## src/rtl/ram_march_bist.sv

```systemverilog
// March C- built-in self-test initiator for one synchronous-read RAM port.
// Runs E0 up(w0), E1 up(r0,w1), E2 up(r1,w0), E3 down(r0,w1),
// E4 down(r1,w0), E5 up(r0) and reports pass plus first-failure details.
// Optional build macro RAM_BIST_NO_ABORT_EN: keep running after a
// miscompare and count every miscompare (saturating at 255) instead of
// aborting on the first one.
module ram_march_bist #(
  parameter int DATA_WIDTH = 8,
  parameter int ADDR_WIDTH = 4
) (
  input  logic                  clk,
  input  logic                  rst,
  input  logic                  start,
  output logic                  busy,
  output logic                  done,
  output logic                  pass,
  output logic [ADDR_WIDTH-1:0] fail_addr,
  output logic [DATA_WIDTH-1:0] fail_exp,
  output logic [DATA_WIDTH-1:0] fail_act,
  output logic [7:0]            fail_count,
  output logic [ADDR_WIDTH-1:0] ram_addr,
  output logic [DATA_WIDTH-1:0] ram_din,
  output logic                  ram_we,
  input  logic [DATA_WIDTH-1:0] ram_dout
);

  typedef enum logic [2:0] {S_IDLE, S_WR, S_RD, S_CMP, S_DONE} state_t;

  state_t                state_q, state_d;
  logic [2:0]            elem_q, elem_d;
  logic [ADDR_WIDTH-1:0] addr_q, addr_d;
  logic                  pass_q, pass_d;
  logic [ADDR_WIDTH-1:0] fail_addr_q, fail_addr_d;
  logic [DATA_WIDTH-1:0] fail_exp_q, fail_exp_d;
  logic [DATA_WIDTH-1:0] fail_act_q, fail_act_d;
  logic [7:0]            fail_count_q, fail_count_d;
  logic                  busy_q, busy_d;
  logic                  done_q, done_d;
  logic [DATA_WIDTH-1:0] ram_din_q, ram_din_d;
  logic                  ram_we_q, ram_we_d;

  logic                  miscmp;
  logic                  abort;
  logic                  down;
  logic                  last_addr;

  // Background read by each element: E2/E4 read ones, the others zeros.
  function automatic logic [DATA_WIDTH-1:0] rd_bg(input logic [2:0] e);
    return (e == 3'd2 || e == 3'd4) ? '1 : '0;
  endfunction

  // Background written by each element: E1/E3 write ones, the others zeros.
  function automatic logic [DATA_WIDTH-1:0] wr_bg(input logic [2:0] e);
    return (e == 3'd1 || e == 3'd3) ? '1 : '0;
  endfunction

  function automatic logic is_down(input logic [2:0] e);
    return (e == 3'd3 || e == 3'd4);
  endfunction

  function automatic logic has_wr(input logic [2:0] e);
    return (e >= 3'd1 && e <= 3'd4);
  endfunction

  // Read data for the address presented in RD is on ram_dout during CMP.
  assign miscmp    = (state_q == S_CMP) && (ram_dout != rd_bg(elem_q));
  assign down      = is_down(elem_q);
  assign last_addr = down ? (addr_q == '0) : (addr_q == '1);

  // Next-state, address walk and failure capture.
  always_comb begin
    state_d      = state_q;
    elem_d       = elem_q;
    addr_d       = addr_q;
    pass_d       = pass_q;
    fail_addr_d  = fail_addr_q;
    fail_exp_d   = fail_exp_q;
    fail_act_d   = fail_act_q;
    fail_count_d = fail_count_q;
    abort        = 1'b0;
    case (state_q)
      S_IDLE: begin
        if (start) begin
          state_d      = S_WR;
          elem_d       = 3'd0;
          addr_d       = '0;
          pass_d       = 1'b0;
          fail_addr_d  = '0;
          fail_exp_d   = '0;
          fail_act_d   = '0;
          fail_count_d = 8'd0;
        end
      end
      S_WR: begin
        if (addr_q == '1) begin
          state_d = S_RD;
          elem_d  = 3'd1;
          addr_d  = '0;
        end else begin
          addr_d = addr_q + 1'b1;
        end
      end
      S_RD: state_d = S_CMP;
      S_CMP: begin
        if (miscmp) begin
`ifdef RAM_BIST_NO_ABORT_EN
          if (fail_count_q == 8'd0) begin
            fail_addr_d = addr_q;
            fail_exp_d  = rd_bg(elem_q);
            fail_act_d  = ram_dout;
          end
          if (fail_count_q != 8'hFF) fail_count_d = fail_count_q + 8'd1;
`else
          fail_addr_d  = addr_q;
          fail_exp_d   = rd_bg(elem_q);
          fail_act_d   = ram_dout;
          fail_count_d = 8'd1;
          abort        = 1'b1;
`endif
        end
        if (abort) begin
          state_d = S_DONE;
        end else if (last_addr) begin
          if (elem_q == 3'd5) begin
            state_d = S_DONE;
          end else begin
            state_d = S_RD;
            elem_d  = elem_q + 3'd1;
            addr_d  = is_down(elem_q + 3'd1) ? '1 : '0;
          end
        end else begin
          state_d = S_RD;
          addr_d  = down ? addr_q - 1'b1 : addr_q + 1'b1;
        end
      end
      S_DONE:  state_d = S_IDLE;
      default: state_d = S_IDLE;
    endcase
    if (state_d == S_DONE && state_q != S_DONE) pass_d = (fail_count_d == 8'd0);
    busy_d    = (state_d == S_WR) || (state_d == S_RD) || (state_d == S_CMP);
    done_d    = (state_d == S_DONE);
    ram_we_d  = (state_d == S_WR) || (state_d == S_CMP && has_wr(elem_d));
    ram_din_d = (state_d == S_CMP) ? wr_bg(elem_d) : '0;
  end

  // State and registered outputs, synchronous reset.
  always_ff @(posedge clk) begin
    if (rst) begin
      state_q      <= S_IDLE;
      elem_q       <= 3'd0;
      addr_q       <= '0;
      pass_q       <= 1'b0;
      fail_addr_q  <= '0;
      fail_exp_q   <= '0;
      fail_act_q   <= '0;
      fail_count_q <= 8'd0;
      busy_q       <= 1'b0;
      done_q       <= 1'b0;
      ram_din_q    <= '0;
      ram_we_q     <= 1'b0;
    end else begin
      state_q      <= state_d;
      elem_q       <= elem_d;
      addr_q       <= addr_d;
      pass_q       <= pass_d;
      fail_addr_q  <= fail_addr_d;
      fail_exp_q   <= fail_exp_d;
      fail_act_q   <= fail_act_d;
      fail_count_q <= fail_count_d;
      busy_q       <= busy_d;
      done_q       <= done_d;
      ram_din_q    <= ram_din_d;
      ram_we_q     <= ram_we_d;
    end
  end

  assign busy       = busy_q;
  assign done       = done_q;
  assign pass       = pass_q;
  assign fail_addr  = fail_addr_q;
  assign fail_exp   = fail_exp_q;
  assign fail_act   = fail_act_q;
  assign fail_count = fail_count_q;
  assign ram_addr   = addr_q;
  assign ram_din    = ram_din_q;

  // The CMP write must be dropped when that same cycle's read miscompares
  // and the run aborts; read data only arrives in CMP, so the gate is late.
`ifdef RAM_BIST_NO_ABORT_EN
  assign ram_we = ram_we_q;
`else
  assign ram_we = ram_we_q & ~miscmp;
`endif

endmodule

```

## config.mk

```make
export PLATFORM = asap7
export DESIGN_NAME = ram_march_bist
export DESIGN_NICKNAME = d
export VERILOG_FILES = /design/src/rtl/ram_march_bist.sv
export SDC_FILE = /design/constraint.sdc
export NUM_CORES = 1
export LEC_CHECK = 0
export ABC_CLOCK_PERIOD_IN_PS = 380
export BUFFER_PORTS_ARGS = -buffer_cell BUFx2_ASAP7_75t_R
export CAP_MARGIN = 20
export CELL_PAD_IN_SITES_DETAIL_PLACEMENT = 2
export CELL_PAD_IN_SITES_GLOBAL_PLACEMENT = 2
export CORE_UTILIZATION = 37
export CORNER = BC
export CTS_CLUSTER_SIZE = 12
export DETAILED_ROUTE_END_ITERATION = 10
export PLACE_DENSITY = 0.89
export SYNTH_ARGS = -nofsm -noshare
export SYNTH_HDL_FRONTEND = slang
export SYNTH_SLANG_ARGS = --single-unit
```

## constraint.sdc

```tcl
# times in ps, capacitances in fF
create_clock -name clk -period 380 [get_ports clk]
set_clock_uncertainty 20 [all_clocks]
set_input_delay 57 -clock clk [delete_from_list [all_inputs] [get_ports clk]]
set_output_delay 57 -clock clk [all_outputs]
set_load 2 [all_outputs]
```

==> impl_metrics.py <==
metrics = {
    "routing": {
        "wl_m4_um": 52,
        "drc": 0,
        "vias_per_cell": 6.34,
        "wl_per_cell_um": 1.85,
        "highest_layer": "M5",
        "m3_length_um": 318,
        "vias": 2282,
        "drt_wl_total_um": 666,
        "wl_m2_um": 273,
        "ant_nets": 0,
        "first_pass_iters": 2,
        "drt_iter0_markers": 58,
    },
    "sta": {
        "finalMaxSlewViolations": 0,
        "rsz0062_at_grt": "false",
        "whs_ps": 6.97,
        "setup_ws_ps": 59.9,
        "tightest_slew_ps": 109,
        "maxSlewHeadroom_pct": 66.0,
        "setup_violations": 0,
        "finalSetupTns_ps": 0,
        "finalCritPeriodShare_pct": 84.2,
        "fmax_mhz": 3120,
        "hold_viol": 0,
        "period_needed_ps": 320,
    },
    "placement": {
        "place_ws_ps": 56.4,
        "place_congestion": 0.536,
        "port_buffers": 54,
        "dpl.hpwl_um": 513,
        "dp.cells": 352,
        "placed_area_um2": 34.9,
    },
    "status": {
        "status": "complete, no violations",
    },
    "power": {
        "p_leak_nw": 21.9,
        "irDropWorstVdd_mv": 1.83,
        "switching_power_uw": 79.8,
        "clock_power_share_pct": 37.7,
        "pwr-share-comb_pct": 11.9,
        "p_int_uw": 212,
        "finalPower_uw": 292,
        "switching_share_pct": 27.4,
        "seq_power_share_pct": 50.4,
        "power.density_nw_per_um2": 8140,
    },
    "synthesis": {
        "synthCells": 262,
        "ys_ff_latch": 35,
        "synth-simple-area-share_pct": 27.0,
        "yosysSeqAreaShare_pct": 32.4,
        "synthArstFlopShare_pct": 0,
        "synth_area_um2": 31.5,
        "synth-xor-area-share_pct": 1.06,
        "ys_types": 34,
        "synth-main-ff-cell": "DFFHQNx1",
        "syn-num-nets": 273,
        "ys_warn_count": 1,
        "synth_compound_area_share_pct": 24.8,
        "synth_comb_area_leader": "simple AND/OR/NAND/NOR gates",
        "synth_top_cells_by_area": "DFFHQNx1, OAI22x1, AND2x2",
        "yosysTopAreaCell": "DFFHQNx1",
        "synth_fa_ha_area_share_pct": 0,
        "yosysTopAreaCellShare_pct": 32.4,
        "syn_area_per_cell_um2": 0.120,
    },
    "cts": {
        "cts.repair.resized": 0,
        "numCtsBuffers": 5,
        "clkLatencyLatePin_ps": 40,
        "numClockSinks": 35,
        "postCtsSetupBuffers": 0,
        "ctsHtreeMaxLevel": 2,
        "cts_buffer_depth": 2,
        "cts_tree": "built",
        "cts_hold_buf": 0,
        "clk_pin_slew_ps": 29,
        "cts_root_buf": "BUFx2",
    },
    "floorplanning": {
        "initial_core_util_pct": 38.5,
        "fp.dieArea_um2": 126,
        "coreArea_um2": 81.8,
        "ioPinCount": 55,
        "fp.dieW_um": 11.2,
        "die_y_um": 11.2,
        "rows": 33,
    },
    "grt": {
        "grt-ovfl-total": 0,
        "grt_max_degree": 24,
        "grt_pass1_vias": 2276,
        "gr-usage-all-layers_pct": 6.73,
        "grt_pass1_wl_um": 1080,
    },
    "finish": {
        "seqCellArea_um2": 10.2,
        "finalNonFillerCells": 360,
        "postLayoutCellArea_um2": 35.8,
        "area_delta_synth_final_pct": 13.7,
        "nFillCells": 534,
        "postLayoutCoreUtil_pct": 43.8,
        "antenna_cells": 0,
        "multiInputGateArea_um2": 16.7,
        "drive_gt1_share_pct": 39.8,
        "fin_nets": 304,
    },
    "setup_path": {
        "crit_fanout": 11,
        "cp.required_ps": 395,
        "cp_data_arrival_time_ps": 335,
        "start_kind": "register",
        "worstSetupPathType": "reg2reg",
        "crit_path_end_kind": "register",
    },
    "min_path": {
        "hold_class": "in2reg",
    },
    "job": {
        "max_cap_viol_count": 0,
    },
}
-- routing by layer --
metal	global-route usage, %	up-vias
M7	0	-
M6	0	0
M5	2.45	0
M4	2.58	25
M3	13.4	97
M2	14.3	1236
M1	-	924
-- state kept, by name, summed over array words and instances (netlist names) --
register    count
pass            1
fail_count      8
fail_exp        1
fail_addr       4
ram_we_q        1
ram_addr        4
state_q         3
busy            1
elem_q          3
ram_din         1
fail_act        8
-- cells by family after synthesis --
group	after synthesis
AO/OA/AOI/OAI	59
XOR/XNOR	2
buffers and inverters	77
flip-flops	35
AND/OR/NAND/NOR	89
-- critical path: stages (launching register included) --
cell      delay, ps
DFFHQNx1         68
XOR2x1           28
AOI211x1         31
OR3x1            59
OA211x2          52
AOI21x1          14
OA31x2           23
OA31x2           18
-- layout make-up --
class,instances,share of cell area (%)
multi-input combinational,150,46.5
inverter,45,5.53
clock buffer,6,2.24
clock inverter,2,0.407
timing repair buffer,56,11.5
sequential,35,28.5
tap,66,5.37
-- final timing paths --
kind,startpoint,end,slack [ps],depth (start not counted)
max,elem_q[2]$_SDFF_PP0_,ram_we_q$_SDFF_PP0_,60,7
max reg2reg,elem_q[2]$_SDFF_PP0_,ram_we_q$_SDFF_PP0_,60,7
min,rst,busy$_SDFF_PP0_,7,2
min reg2reg,fail_count[2]$_SDFF_PP0_,fail_count[2]$_SDFF_PP0_,18,1
-- placed cells by master, fill, tap and decap left out, types with 5 or more instances in the layout --
cell type	synthesis	layout
BUFx2	23	59
INVx1	44	44
DFFHQNx1	35	35
AND2x2	22	22
NOR2x1	14	14
OAI22x1	14	14
OR3x1	11	11
NAND2x1	10	10
AO21x1	9	9
AND4x1	8	8
AND3x1	8	8
OA211x2	8	8
OA21x2	7	7
AOI21x1	5	5
-- cell usage after synthesis (4+ instances only) --
cell type and n:
BUFx2 23, OA211x2 8, OR2x2 4, DFFHQNx1 35, AOI211x1 4, AOI21x1 5
OA21x2 7, OA31x2 4, NOR2x1 14, NAND2x1 10, AO21x1 9, BUFx3 5
OAI22x1 14, OR3x1 11, AND3x1 8, INVx1 44, AND4x1 8, AND2x2 22
-- power groups by stage --
stage | registers (mW) | clock network, mW | logic, mW
6_report | 0.147 | 0.110 | 0.0348
5_1_grt | 0.147 | 0.115 | 0.0367
4_1_cts | 0.147 | 0.111 | 0.0350
2_1_floorplan | 0.148 | 0 | 0.0342
3_3_place_gp | 0.152 | 0 | 0.0344
3_5_place_dp | 0.153 | 0 | 0.0349
Power figures use the tool's default switching activity.
